File: config.mk
export PLATFORM = ihp-sg13g2
export DESIGN_NAME = note_sequencer
export DESIGN_NICKNAME = d
export VERILOG_FILES = /design/src/rtl/note_sequencer.sv
export SDC_FILE = /design/constraint.sdc
export NUM_CORES = 1
export LEC_CHECK = 0
export BUFFER_PORTS_ARGS = -buffer_cell sg13g2_buf_2
export CAP_MARGIN = 20
export CELL_PAD_IN_SITES_DETAIL_PLACEMENT = 0
export CELL_PAD_IN_SITES_GLOBAL_PLACEMENT = 1
export CORE_ASPECT_RATIO = 2
export CORE_MARGIN = 35
export CORE_UTILIZATION = 35
export CTS_CLUSTER_SIZE = 8
export DETAILED_ROUTE_END_ITERATION = 8
export PLACE_DENSITY_LB_ADDON = 0.15
export SETUP_SLACK_MARGIN = 0.15
export SYNTH_ARGS = -nofsm -noshare
export SYNTH_HDL_FRONTEND = slang
export SYNTH_SLANG_ARGS = --single-unit
File: constraint.sdc
create_clock -name clk -period 3.8 [get_ports clk]
set_input_delay 0.76 -clock clk [delete_from_list [all_inputs] [get_ports clk]]
set_output_delay 0.76 -clock clk [all_outputs]
set_load 0.05 [all_outputs]
File: src/rtl/note_sequencer.sv
// note_sequencer: steps through a song held in an external combinational note ROM.
// Each ROM word is {key[3:0], dur[2:0]}. The word is latched and held for dur quarter-beats,
// where one quarter-beat is QUARTER_TICKS clock cycles. A duration of 0 is treated as 1.
// The block emits a one-cycle note_valid pulse at the onset of every non-rest note.
// It emits a one-cycle beat_tick in the first cycle of each new quarter-beat.
// It also supports start/restart, pause/resume and end-of-song.
module note_sequencer #(
    parameter int QUARTER_TICKS = 25_000_000,
    parameter int SONG_LEN      = 59
) (
    input  logic       clk,
    input  logic       rst,
    input  logic       start,
    input  logic       pause,
    output logic [7:0] rom_addr,
    input  logic [6:0] rom_notes,
    output logic [3:0] note_key,
    output logic [2:0] note_dur,
    output logic       note_valid,
    output logic       beat_tick,
    output logic       playing,
    output logic       done
);

    localparam int             QCW       = (QUARTER_TICKS > 2) ? $clog2(QUARTER_TICKS) : 1;
    localparam logic [QCW-1:0] QC_LAST   = QCW'(QUARTER_TICKS - 1);
    localparam logic [7:0]     ADDR_LAST = 8'(SONG_LEN - 1);

    typedef enum logic [2:0] {
        S_IDLE   = 3'd0,
        S_FETCH  = 3'd1,
        S_PLAY   = 3'd2,
        S_PAUSED = 3'd3,
        S_DONE   = 3'd4
    } state_t;

    // A zero duration in the ROM still has to take up time, so it plays as one quarter.
    function automatic logic [2:0] fix_dur(input logic [2:0] raw);
        if (raw == 3'd0) begin
            fix_dur = 3'd1;
        end else begin
            fix_dur = raw;
        end
    endfunction

    state_t         state_q, state_d;
    logic [7:0]     rom_addr_q, rom_addr_d;
    logic [3:0]     note_key_q, note_key_d;
    logic [2:0]     note_dur_q, note_dur_d;
    logic [2:0]     quarters_left_q, quarters_left_d;
    logic [QCW-1:0] quarter_cnt_q, quarter_cnt_d;
    logic           note_valid_q, note_valid_d;
    logic           beat_tick_q, beat_tick_d;
    logic           playing_q, playing_d;
    logic           done_q, done_d;

    // Next-state, counter and output computation for the sequencer FSM.
    always_comb begin
        state_d         = state_q;
        rom_addr_d      = rom_addr_q;
        note_key_d      = note_key_q;
        note_dur_d      = note_dur_q;
        quarters_left_d = quarters_left_q;
        quarter_cnt_d   = quarter_cnt_q;
        note_valid_d    = 1'b0;
        beat_tick_d     = 1'b0;

        case (state_q)
            S_IDLE: begin
                if (start) begin
                    state_d    = S_FETCH;
                    rom_addr_d = 8'd0;
                end else begin
                    state_d = S_IDLE;
                end
            end

            S_FETCH: begin
                if (start) begin
                    state_d         = S_FETCH;
                    rom_addr_d      = 8'd0;
                    quarters_left_d = 3'd0;
                    quarter_cnt_d   = '0;
                end else begin
                    // pause is ignored here; it takes effect on the first PLAY cycle
                    state_d         = S_PLAY;
                    note_key_d      = rom_notes[6:3];
                    note_dur_d      = fix_dur(rom_notes[2:0]);
                    quarters_left_d = fix_dur(rom_notes[2:0]);
                    quarter_cnt_d   = '0;
                    note_valid_d    = (rom_notes[6:3] != 4'd0);
                end
            end

            // The cycle that releases a pause counts, so a pause held for N cycles
            // stretches the note by exactly N cycles.
            S_PLAY, S_PAUSED: begin
                if (start) begin
                    state_d         = S_FETCH;
                    rom_addr_d      = 8'd0;
                    quarters_left_d = 3'd0;
                    quarter_cnt_d   = '0;
                end else if (pause) begin
                    state_d = S_PAUSED;
                end else if (quarter_cnt_q == QC_LAST) begin
                    quarter_cnt_d   = '0;
                    beat_tick_d     = 1'b1;
                    quarters_left_d = quarters_left_q - 3'd1;
                    if (quarters_left_q == 3'd1) begin
                        if (rom_addr_q == ADDR_LAST) begin
                            state_d    = S_DONE;
                            note_key_d = 4'd0;
                        end else begin
                            state_d    = S_FETCH;
                            rom_addr_d = rom_addr_q + 8'd1;
                        end
                    end else begin
                        state_d = S_PLAY;
                    end
                end else begin
                    state_d       = S_PLAY;
                    quarter_cnt_d = quarter_cnt_q + QCW'(1);
                end
            end

            S_DONE: begin
                if (start) begin
                    state_d    = S_FETCH;
                    rom_addr_d = 8'd0;
                end else begin
                    state_d = S_DONE;
                end
            end

            default: begin
                state_d         = S_IDLE;
                rom_addr_d      = 8'd0;
                note_key_d      = 4'd0;
                note_dur_d      = 3'd0;
                quarters_left_d = 3'd0;
                quarter_cnt_d   = '0;
            end
        endcase

        playing_d = (state_d == S_FETCH) || (state_d == S_PLAY) || (state_d == S_PAUSED);
        done_d    = (state_d == S_DONE);
    end

    // State, counters and registered outputs, with asynchronous reset.
    always_ff @(posedge clk or posedge rst) begin
        if (rst) begin
            state_q         <= S_IDLE;
            rom_addr_q      <= 8'd0;
            note_key_q      <= 4'd0;
            note_dur_q      <= 3'd0;
            quarters_left_q <= 3'd0;
            quarter_cnt_q   <= '0;
            note_valid_q    <= 1'b0;
            beat_tick_q     <= 1'b0;
            playing_q       <= 1'b0;
            done_q          <= 1'b0;
        end else begin
            state_q         <= state_d;
            rom_addr_q      <= rom_addr_d;
            note_key_q      <= note_key_d;
            note_dur_q      <= note_dur_d;
            quarters_left_q <= quarters_left_d;
            quarter_cnt_q   <= quarter_cnt_d;
            note_valid_q    <= note_valid_d;
            beat_tick_q     <= beat_tick_d;
            playing_q       <= playing_d;
            done_q          <= done_d;
        end
    end

    assign rom_addr   = rom_addr_q;
    assign note_key   = note_key_q;
    assign note_dur   = note_dur_q;
    assign note_valid = note_valid_q;
    assign beat_tick  = beat_tick_q;
    assign playing    = playing_q;
    assign done       = done_q;

endmodule
-- After elaboration in Yosys (flattened, before gate mapping)
Cells that the tools add are included.
- add/sub/neg operators: 3
- multiply operators: 0
- divide/modulo/power cells: 0
- order comparisons: 0
- equality and inequality tests: 22
- shift operators: 0
- multiplexer cells: 41
- bitwise operators: 2
- reductions and logical operators: 14
- operators by type and width (operator ; count):
    $mux 25 ; 3
    $pmux 25 s2 ; 1
    $mux 8 ; 6
    $mux 3 ; 12
    $add 25x1->25 const B ; 1
    $eq 25x25->1 const B ; 1
    $mux 4 ; 6
    $pmux 8 s2 ; 1
    $eq 3x2->1 const B ; 4
    $ne 2x2->1 const B ; 6
    $ne 3x3->1 const B ; 4
    $pmux 3 s4 ; 1
    $pmux 4 s3 ; 1
    $eq 3x1->1 const B ; 3
    $pmux 3 s3 ; 1
    $add 8x1->8 const B ; 1
    $eq 8x6->1 const B ; 1
    $mux 1 ; 7
    $reduce_and 7->1 ; 1
    $eq 3x3->1 const B ; 2
    $logic_not 3->1 ; 2
    $pmux 3 s2 ; 1
    $reduce_and 5->1 ; 1
    $reduce_and 2->1 ; 2
    10 further kinds ; 13
- register bits: 50
- latch bits: 0
- RAM bits: 0
- ROM bits: 0
- input port bits: 11
- output and inout port bits: 19
- word-level logic and storage cells: 92
- memories kept: 0

-- Logic depth before layout (Yosys ltp)
Gate-level depths: netlist of the first run.
- word-level depth: 10
- gate-level depth with buffers: 9
- gate-level depth less buffers: 6

-- Worst setup path after synthesis of the first run
Ideal clock, no wire load.
- kind: input -> register
- start: input port start
- end: register quarters_left_q[1]
- setup time: 125 ps
- arrival: 1558 ps
- required time: 3675 ps
- path slack: 2117 ps
- stages on the path: 6
- buffers on the path: 2
- path through: nor2_1 > nand2_1 > buf_1 > buf_1 > o21ai_1 > o21ai_1
- longest elaborated chain between the ends: 2
- elaborated cells on any way between the ends: 6
- those cells by class: eq/ne: 2; mux: 3; reduce/logical: 1
- RTL lines (element ; line ; source):
    start: declaration ; 13 ; input logic start,
    $ne 3x3->1 (no source line), or another cell as far along ; n/a ;
    $reduce_and 3->1 (no source line) / $pmux 3 s3 (equally long branches) ; n/a ;
    end signal: assignment ; 167 ; quarters_left_q <= quarters_left_d;
    end: declaration ; 50 ; logic [2:0] quarters_left_q, quarters_left_d;
Parallel ways exist; a longest one is shown, timed or not.
A chain may end at the register's enable or synchronous reset.

-- Worst setup path in the final report of the first run
- start: input port start
- end: register quarter_cnt_q[5]
- longest elaborated chain between the ends: 2
- elaborated cells on any way between the ends: 4
- those cells by class: eq/ne: 1; mux: 2; reduce/logical: 1
- RTL lines (element ; line ; source):
    $mux 25 / $ne 3x3->1 (equally long branches) ; n/a ;
    $pmux 25 s2 / $reduce_and 2->1 (equally long branches) ; n/a ;
    end signal: assignment ; 168 ; quarter_cnt_q <= quarter_cnt_d;
    end: declaration ; 51 ; logic [QCW-1:0] quarter_cnt_q, quarter_cnt_d;
Parallel ways exist; a longest one is shown, timed or not.

==> impl_metrics.py, run 1 <==
metrics = {
    "clocking": {
        "cts-buffers-inserted": 9,
        "ctsHoldBuffers": 0,
        "cts_tree": "built",
        "clock_path_buffers": 2,
        "clock_sinks": 49,
        "post-cts-setup-buffer-count": 0,
        "root_buffer": "buf_8",
        "h-tree-depth": 3,
        "ctsResizeCount": 0,
        "clkSlewWorstSetupHoldPaths_ns": 0.03,
        "clkLatencyLatePin_ns": 0.18,
    },
    "power_and_ir_drop": {
        "switchingPower_mw": 0.2657,
        "p_int_mw": 0.9731,
        "comb_power_share_pct": 13.1,
        "ir_drop_v": 0.001444,
        "power.share.switching_pct": 21.44,
        "power_frac_clock_pct": 25.4,
        "p_seq_share_pct": 61.4,
        "power_leakage_nw": 518.3,
        "p_per_area_mw_per_mm2": 228.8,
    },
    "yosys": {
        "syn_area_sq_mm": 0.004848,
        "synth_area_leader_cell": "dfrbpq_1",
        "ys_top_cells_by_area": "dfrbpq_1 (50%), o21ai_1 (7.7%), a21o_1 (5.0%)",
        "syn_inst": 303,
        "ys_warn_count": 1,
        "synth_cell_types": 29,
        "avgSynthCellArea_sq_um": 16.00,
        "synth_commonest_cells": "dfrbpq_1 (49), o21ai_1 (41), nor2_1 (26), a21o_1 (19), nand2_1 (19)",
        "synth_fp_nets": 314,
        "seq_area_frac_synth_pct": 49.52,
        "ys_ff_latch": 49,
        "synth_flop_cell": "dfrbpq_1",
        "yosysMostFrequentCell": "dfrbpq_1",
        "synth_top_area_share_pct": 49.52,
    },
    "setup_path": {
        "crit_arrival_ns": 2.00,
        "worstSetupEndpointType": "register",
        "critPathSlowestCell": "nand2_1",
        "path_buf_inv": 2,
        "slowest_delay_ns": 0.26,
        "crit_top_cell": "nor2_1",
        "critPathMaxFanout": 7,
        "worstPathCellList": "buf_2, nor2_1, nand2_1, buf_1, nor2_1, and3_1, a21o_1",
        "worstPathRequired_ns": 3.86,
        "rr_endpoint": "quarter_cnt_q[14]",
        "start_kind": "input pin",
        "rrSetupSlack_ns": 1.96,
        "r2r_cells": 7,
        "crit_family": "simple AND/OR/NAND/NOR gates",
        "worst-setup-path-type": "input pin to register",
        "r2r-start": "quarter_cnt_q[0]",
    },
    "global_route": {
        "grtUsagemetal3_pct": 5.093,
        "grt_usage_pct": 4.031,
        "grt_max_degree": 9,
        "metal4_usage_pct": 0,
        "overflow": 0,
        "grt_pass1_wl_microns": 16150,
        "gr-usage-metal2_pct": 11.81,
        "grt_busiest_layer": "Metal2",
        "antenna_found_initial": 0,
        "grt_pass1_vias": 2321,
    },
    "place": {
        "dp.cells": 341,
        "port-buffer-count": 29,
        "placed_area_sq_mm": 0.005166,
        "hpwl_microns": 8261,
        "dpl_worst_slack_ns": 1.662,
        "place.gp.congestion": 0.4870,
    },
    "timing": {
        "tightestPinTransition_ns": 0.4422,
        "drv_slew": 0,
        "fin_crit_ns": 1.939,
        "holdWs_ns": 0.2968,
        "rsz0062_at_grt": "no",
        "drv_fanout": 0,
        "fin_crit_sh_pct": 51.02,
        "max_clock_freq_mhz": 515.8,
        "finalSetupViolCount": 0,
        "fin_ws_ns": 1.861,
        "clock_skew_ns": 0.002492,
        "relSlewSlack_pct": 82.36,
        "final_hold_viol_count": 0,
        "fin_setup_tns_ns": 0,
    },
    "routing": {
        "postRouteWirelength_microns": 10430,
        "viasPerCell": 6.560,
        "drt-initial-drc-count": 111,
        "drt-pass1-iter-count": 4,
        "drc": 0,
        "vias": 2342,
        "wl_per_cell_microns": 29.21,
        "final_antenna_net_count": 0,
    },
    "run": {
        "max-cap-violations": 0,
    },
    "floorplanning": {
        "ios": 30,
        "initial_core_util_pct": 35.92,
        "die_area_sq_mm": 0.03623,
        "die_w_microns": 153.2,
        "die-height_microns": 236.4,
        "row_count": 43,
        "coreArea_sq_mm": 0.01350,
        "tap_cells": 0,
    },
    "min_path": {
        "hold_path_end": "note_dur[0]",
        "hp-class": "register to register",
        "holdCritStartpoint": "note_dur[0]",
        "worstHoldPathCells": 2,
    },
    "final_layout": {
        "stdcell_area_sq_mm": 0.005416,
        "diodes": 0,
        "layout-drive-gt1-share_pct": 11.48,
        "final_cells": 357,
        "n_fill_cell": 891,
        "nets": 363,
        "area_growth_pct": 11.71,
    },
    "run_status": {
        "outcome": "finished clean",
    },
}
## flip-flops by register name, indices dropped and copies added, names as in the netlist
register,cells
quarter_cnt_q,25
rom_addr,8
note_key,4
note_dur,3
quarters_left_q,3
state_q,3
beat_tick,1
note_valid,1
playing,1
## how the worst max path moves through the flow
stage	startpoint	to	slack, ns	depth (start not counted)
global placement	start	quarter_cnt_q[5]	1.70	7
detailed placement	start	quarter_cnt_q[5]	1.66	7
floorplan	rst	beat_tick	1.98	1
CTS	start	quarter_cnt_q[5]	1.86	7
finish	start	quarter_cnt_q[5]	1.86	7
global route	start	quarter_cnt_q[4]	1.69	7
## cell usage in the layout (no fill, tap or decap), drive strengths merged, types with 6 or more instances in the layout
cell,count
buf,60
dfrbpq,49
o21ai,41
nor2,26
nand2,19
a21o,19
nand3,17
a21oi,17
inv,17
nor3,14
nand4,11
nand2b,9
nor4,8
and2,7
a22oi,6
and3,6
or2,6
xnor2,6
## cell families after synthesis
logic type,Yosys count,share of synthesized area (%)
buffers and inverters,23,3.294
flip-flops,49,49.52
AO/OA/AOI/OAI,84,17.47
AND/OR/NAND/NOR,135,25.97
XOR/XNOR,10,2.994
multiplexers,2,0.7485
## metrics by stage
step / power [mW] / util, %
detailed placement: 0.9352 / 38.27
finish: 1.239 / 40.13
global placement: 0.9346 / 38.27
CTS: 1.252 / 40.13
floorplan: 0.8777 / -
global route: 1.285 / 40.13
## metal layers
metal,vias up,wire (microns)
Metal1,1226,-
Metal2,1085,6458
Metal3,31,3860
Metal4,0,109
Metal5,-,0
## layout make-up
type	instances	area, sq um	share of cell area, %
Clock buffer	9	212.3	3.920
Clock inverter	7	38.10	0.7035
Inverter	10	54.43	1.005
Multi-Input combinational cell	231	2288	42.24
Sequential cell	49	2400	44.32
Timing Repair Buffer	51	422.8	7.806
## power groups by stage
stage               Sequential [mW]  Clock, mW  Combinational (mW)
global route                  0.764      0.340               0.181
detailed placement            0.768          0               0.167
floorplan                     0.807          0              0.0710
global placement              0.768          0               0.166
finish                        0.761      0.315               0.163
CTS                           0.762      0.324               0.167
## worst register-to-register path: cells and delay by family (launching register included)
kind / cells / stage delay (ns)
buffers and inverters: 1 / 0.19
DFF: 1 / 0.25
and+or+nand+nor: 6 / 1.28
(Power assumes the default switching activity.)
==> run 2, diff against run 1 <==
- clock period: 3.8 -> 1.6 ns (I/O delays scaled with it)
==> run 2 against run 1 <==
Against the previous run:
- count of clock-buffer cells in the layout did not move
- total power rose by 140%
- first-iteration DRC count up 7.2%
- global-route usage rose by 0.13 points
- worst setup slack got worse by 1.7 ns
- combinational power rose to 2.5 times the previous value
- worst hold slack improved by 0.015 ns
- sequential share of layout area is 2.8 points lower
- clock power up 140%
- clock skew grew 0.0014 ns
- design area grew 7.0%
- cell count is 11% higher
==> impl_metrics.py, run 2 (synthesis gave the netlist of run 1 again) <==
metrics = {
    "run_status": {
        "outcome": "finished clean",
    },
    "final_layout": {
        "n_fill_cell": 884,
        "post-route-util_pct": 42.95,
        "diodes": 0,
        "largest_reg_flops": 25,
        "nets": 403,
        "layout_common_cells": "buf_1 (48), dfrbpq_1 (44), o21ai_1 (41)",
        "final_cells": 397,
        "largest-register": "quarter_cnt_q",
        "final_common_cell": "buf_1",
        "layout-drive-gt1-share_pct": 16.62,
        "area_growth_pct": 19.57,
    },
    "power_and_ir_drop": {
        "p_per_area_mw_per_mm2": 513.1,
        "power_leakage_nw": 498.2,
        "ir_drop_v": 0.004178,
        "power_mw": 2.974,
    },
    "setup_path": {
        "startpoint": "quarter_cnt_q[21]",
        "rrSetupSlack_ns": 0.20,
        "slowest_delay_ns": 0.21,
        "worst-setup-path-type": "register to register",
        "worstPathCellList": "and4_2, buf_1, buf_1, buf_1, buf_1, buf_1, buf_1, buf_1, buf_1, nand4_1, xor2_1, nor2_1",
        "critPathSlowestCell": "and4_2",
        "crit_arrival_ns": 1.46,
        "worstSetupEndpointType": "register",
        "start_kind": "register",
        "rr_endpoint": "quarter_cnt_q[22]",
        "worstPathRequired_ns": 1.66,
        "r2r-start": "quarter_cnt_q[21]",
        "critPathMaxFanout": 3,
        "crit_top_cell": "buf_1",
        "r2r_cells": 12,
    },
    "floorplanning": {
        "tap_cells": 0,
        "initial_core_util_pct": 35.92,
        "die_area_sq_mm": 0.03623,
        "die-height_microns": 236.4,
        "row_count": 43,
        "coreArea_sq_mm": 0.01350,
        "ios": 30,
        "die_w_microns": 153.2,
    },
    "timing": {
        "final_hold_viol_count": 0,
        "rsz0062_at_grt": "yes",
        "fin_setup_tns_ns": 0,
        "clock_skew_ns": 0.003916,
        "fin_crit_sh_pct": 87.72,
        "max_clock_freq_mhz": 712.5,
        "drv_slew": 0,
        "tightestPinTransition_ns": 0.2789,
        "finalSetupViolCount": 0,
        "fin_crit_ns": 1.404,
        "fin_ws_ns": 0.1965,
        "relSlewSlack_pct": 88.88,
        "drv_fanout": 0,
    },
    "place": {
        "place.gp.congestion": 0.4806,
        "dp.cells": 367,
        "dpl_worst_slack_ns": 0.08970,
        "port-buffer-count": 29,
        "hpwl_microns": 8546,
    },
    "global_route": {
        "grt_pass1_wl_microns": 16640,
        "grt_usage_pct": 4.164,
        "grt_pass1_vias": 2377,
        "antenna_found_initial": 0,
        "overflow": 0,
        "grt_max_degree": 9,
    },
    "min_path": {
        "holdCritStartpoint": "note_dur[0]",
        "hp-class": "register to register",
        "hold_path_end": "note_dur[0]",
        "worstHoldPathCells": 2,
    },
    "routing": {
        "viasPerCell": 6.272,
        "final_antenna_net_count": 0,
        "drc": 0,
        "drt-initial-drc-count": 119,
        "vias": 2490,
        "wl_per_cell_microns": 27.72,
        "postRouteWirelength_microns": 11010,
        "drt-pass1-iter-count": 4,
    },
    "clocking": {
        "clock_path_buffers": 2,
        "clock_sinks": 49,
        "clkLatencyLatePin_ns": 0.18,
        "cts_tree": "built",
        "root_buffer": "buf_8",
        "ctsHoldBuffers": 0,
        "h-tree-depth": 3,
        "clkSlewWorstSetupHoldPaths_ns": 0.03,
        "cts-buffers-inserted": 9,
    },
    "run": {
        "max-cap-violations": 0,
    },
}
==> run 2: repair_timing <==
| action | CTS | global route |
|---|---|---|
| setup buffers | 0 | 14 |
| gates cloned | 0 | 0 |
| resized for setup | 2 | 14 |
| endpoints found under the setup margin | 14 | 29 |
| pin swaps | 1 | 8 |
==> run 2: cell type report <==
class	instances	area [sq um]	area share, %
flip-flops and latches	49	2410	41.56
multi-input cells	231	2319	40.00
repair buffers	91	763.9	13.18
clock buffers	9	212.3	3.662
inverters	10	54.43	0.9390
clock inverters	7	38.10	0.6573
==> run 2: worst max path at each step <==
stage | to | cells past startpoint | slack [ns]
after global placement | quarter_cnt_q[12] | 7 | 0.12
after floorplan | rom_addr[5] | 7 | 0.17
after detailed placement | quarter_cnt_q[14] | 7 | 0.09
final | quarter_cnt_q[22] | 12 | 0.20
after global routing | quarter_cnt_q[22] | 12 | 0.1
after CTS | rom_addr[5] | 7 | 0.17
==> run 2: metrics by stage <==
stage	instance area [sq um]	hold WS, ns
2_1_floorplan	4852	0.2802
3_5_place_dp	5387	0.2998
6_report	5797	0.3118
5_1_grt	5797	0.3287
4_1_cts	5643	0.3112
3_3_place_gp	5387	0.2949
==> run 2: metal layers <==
layer	share of wire, %	routed length, microns	vias to the layer above	track usage (%)
Metal4	3.6	401	0	0
Metal5	0	0	-	0
Metal3	37	4071	49	5.457
Metal2	59	6533	1130	11.94
Metal1	-	-	1311	-
==> run 2: critical path, delay by kind of cell, from the launching register on <==
family	cells	cell delay, ns
and+or+nand+nor	3	0.41
buffers and inverters	8	0.55
xor gates and xnor gates	1	0.13
DFF	1	0.19
==> run 2: where the power goes <==
group	switching [mW]	total [mW]	internal [mW]
Clock	0.326	0.754	0.427
Combinational	0.276	0.413	0.137
Sequential	0.0411	1.81	1.77
==> run 3, diff against run 2 <==
- CELL_PAD_IN_SITES_DETAIL_PLACEMENT: 0 -> 1
==> run 3 against run 2 <==
Against the previous run:
- global-route usage increased by 0.15 points
- wire length up 3.0%
- non-clock buffer count fell by 7
- largest power group unchanged
- sequential share of layout area increased by 0.71 points
- design area decreased by 1.5%
- die area stayed put
- register-to-register slack improved by 0.04 ns
- highest routed layer unchanged
- first-iteration DRC count shrank 16%
- cell count decreased by 1.8%
- critical path depth fell by 5
==> impl_metrics.py, run 3 (synthesis gave the netlist of run 1 again) <==
metrics = {
    "final_layout": {
        "layout_common_cells": "buf_1 (43), dfrbpq_1 (42), o21ai_1 (41)",
        "largest-register": "quarter_cnt_q",
        "largest_reg_flops": 25,
        "layout-drive-gt1-share_pct": 15.64,
        "stdcell_area_sq_mm": 0.005708,
        "final_common_cell": "buf_1",
        "area_growth_pct": 17.74,
        "diodes": 0,
        "n_fill_cell": 968,
        "nets": 396,
    },
    "clocking": {
        "clkLatencyLatePin_ns": 0.18,
        "clock_path_buffers": 2,
        "clkSlewWorstSetupHoldPaths_ns": 0.03,
        "h-tree-depth": 3,
        "root_buffer": "buf_8",
        "cts_tree": "built",
        "clock_sinks": 49,
        "cts-buffers-inserted": 9,
    },
    "setup_path": {
        "worst-setup-path-type": "register to register",
        "crit_arrival_ns": 1.44,
        "worstPathRequired_ns": 1.67,
        "r2r-start": "quarter_cnt_q[21]",
        "startpoint": "quarter_cnt_q[21]",
        "worstSetupEndpointType": "register",
        "start_kind": "register",
        "critPathMaxFanout": 6,
    },
    "place": {
        "placed_area_sq_mm": 0.005387,
        "hpwl_microns": 9006,
        "port-buffer-count": 29,
        "place.gp.congestion": 0.4806,
    },
    "timing": {
        "relSlewSlack_pct": 88.38,
        "drv_slew": 0,
        "drv_fanout": 0,
        "fin_crit_ns": 1.368,
        "rsz0062_at_grt": "yes",
        "final_hold_viol_count": 0,
        "clock_skew_ns": 0.003773,
        "finalSetupViolCount": 0,
        "tightestPinTransition_ns": 0.2913,
        "max_clock_freq_mhz": 731.2,
        "fin_crit_sh_pct": 85.48,
        "fin_setup_tns_ns": 0,
    },
    "global_route": {
        "grt_max_degree": 9,
        "antenna_found_initial": 0,
        "grt_pass1_vias": 2482,
        "grt_usage_pct": 4.318,
        "overflow": 0,
        "grt_pass1_wl_microns": 17230,
    },
    "floorplanning": {
        "coreArea_sq_mm": 0.01350,
        "row_count": 43,
        "initial_core_util_pct": 35.92,
        "die_w_microns": 153.2,
        "die_area_sq_mm": 0.03623,
        "tap_cells": 0,
        "ios": 30,
        "die-height_microns": 236.4,
    },
    "power_and_ir_drop": {
        "power_mw": 2.980,
        "p_per_area_mw_per_mm2": 522.0,
        "power_leakage_nw": 478.1,
        "ir_drop_v": 0.004867,
    },
    "routing": {
        "final_antenna_net_count": 0,
        "vias": 2483,
        "drc": 0,
        "drt-initial-drc-count": 100,
        "drt-pass1-iter-count": 5,
        "postRouteWirelength_microns": 11330,
        "wl_per_cell_microns": 29.06,
        "viasPerCell": 6.367,
    },
    "min_path": {
        "hp-class": "register to register",
        "holdCritStartpoint": "note_dur[0]",
    },
    "run_status": {
        "outcome": "finished clean",
    },
    "run": {
        "max-cap-violations": 0,
    },
}
[run 3: cell types whose count changed in the layout (fill, tap and decap cells not counted), moves of 2 or more]
| cell | change |
|---|---|
| buf_1 | -5 |
| buf_4 | -2 |
| dfrbpq_1 | -2 |
| dfrbpq_2 | +2 |
[run 3: worst paths after layout]
check | end | slack, ns | cells past startpoint
setup / recovery | rom_addr[5] | 0.23 | 7
hold / removal | note_dur[0] | 0.31 | 2
setup reg to reg | rom_addr[5] | 0.23 | 7
hold reg to reg | note_dur[0] | 0.31 | 2
max in group asynchronous | rom_addr[7] | 0.76 | 4
min in group asynchronous | note_key[1] | 0.52 | 2
[run 3: final cells by class]
cell class | count | area [sq um] | area share [%]
Sequential cell | 49 | 2413 | 42.28
Multi-Input combinational cell | 231 | 2292 | 40.15
Timing Repair Buffer | 84 | 698.5 | 12.24
Clock buffer | 9 | 212.3 | 3.719
Inverter | 10 | 54.43 | 0.9536
Clock inverter | 7 | 38.10 | 0.6675
[run 3: power breakdown]
part / switching (mW) / internal (mW)
Clock: 0.332 / 0.427
Combinational: 0.278 / 0.134
Sequential: 0.0419 / 1.77
Total: 0.652 / 2.33
[run 3: critical path: stages (launching register included)]
cell and delay (ns):
dfrbpq_2 0.19, and4_2 0.21, nand4_1 0.18, nor4_2 0.14
buf_2 0.15, nand4_1 0.14, a21o_1 0.14, a21o_1 0.11
[run 3: repair_timing]
action / CTS / global route
pin swaps: 2 / 5
hold buffers: 0 / 0
resized for setup: 2 / 7
setup buffers: 0 / 7
setup endpoints to repair: 9 / 27
[run 3: routing by layer]
metal   wire, microns  GRT usage (%)
Metal5              0              0
Metal2           7205          12.84
Metal4             70              0
Metal3           4057          5.304
[run 3: stage by stage]
step                      setup slack, ns  hold WS [ns]  std cells  util [%]
after global placement             0.1215        0.2949        367     39.91
after floorplan                    0.1708        0.2802        303         -
after global routing               0.1115        0.3360        390     42.29
final                              0.2324        0.3080        390     42.29
after detailed placement          0.08982        0.3033        367     39.91
after CTS                          0.1612        0.3149        383     41.79
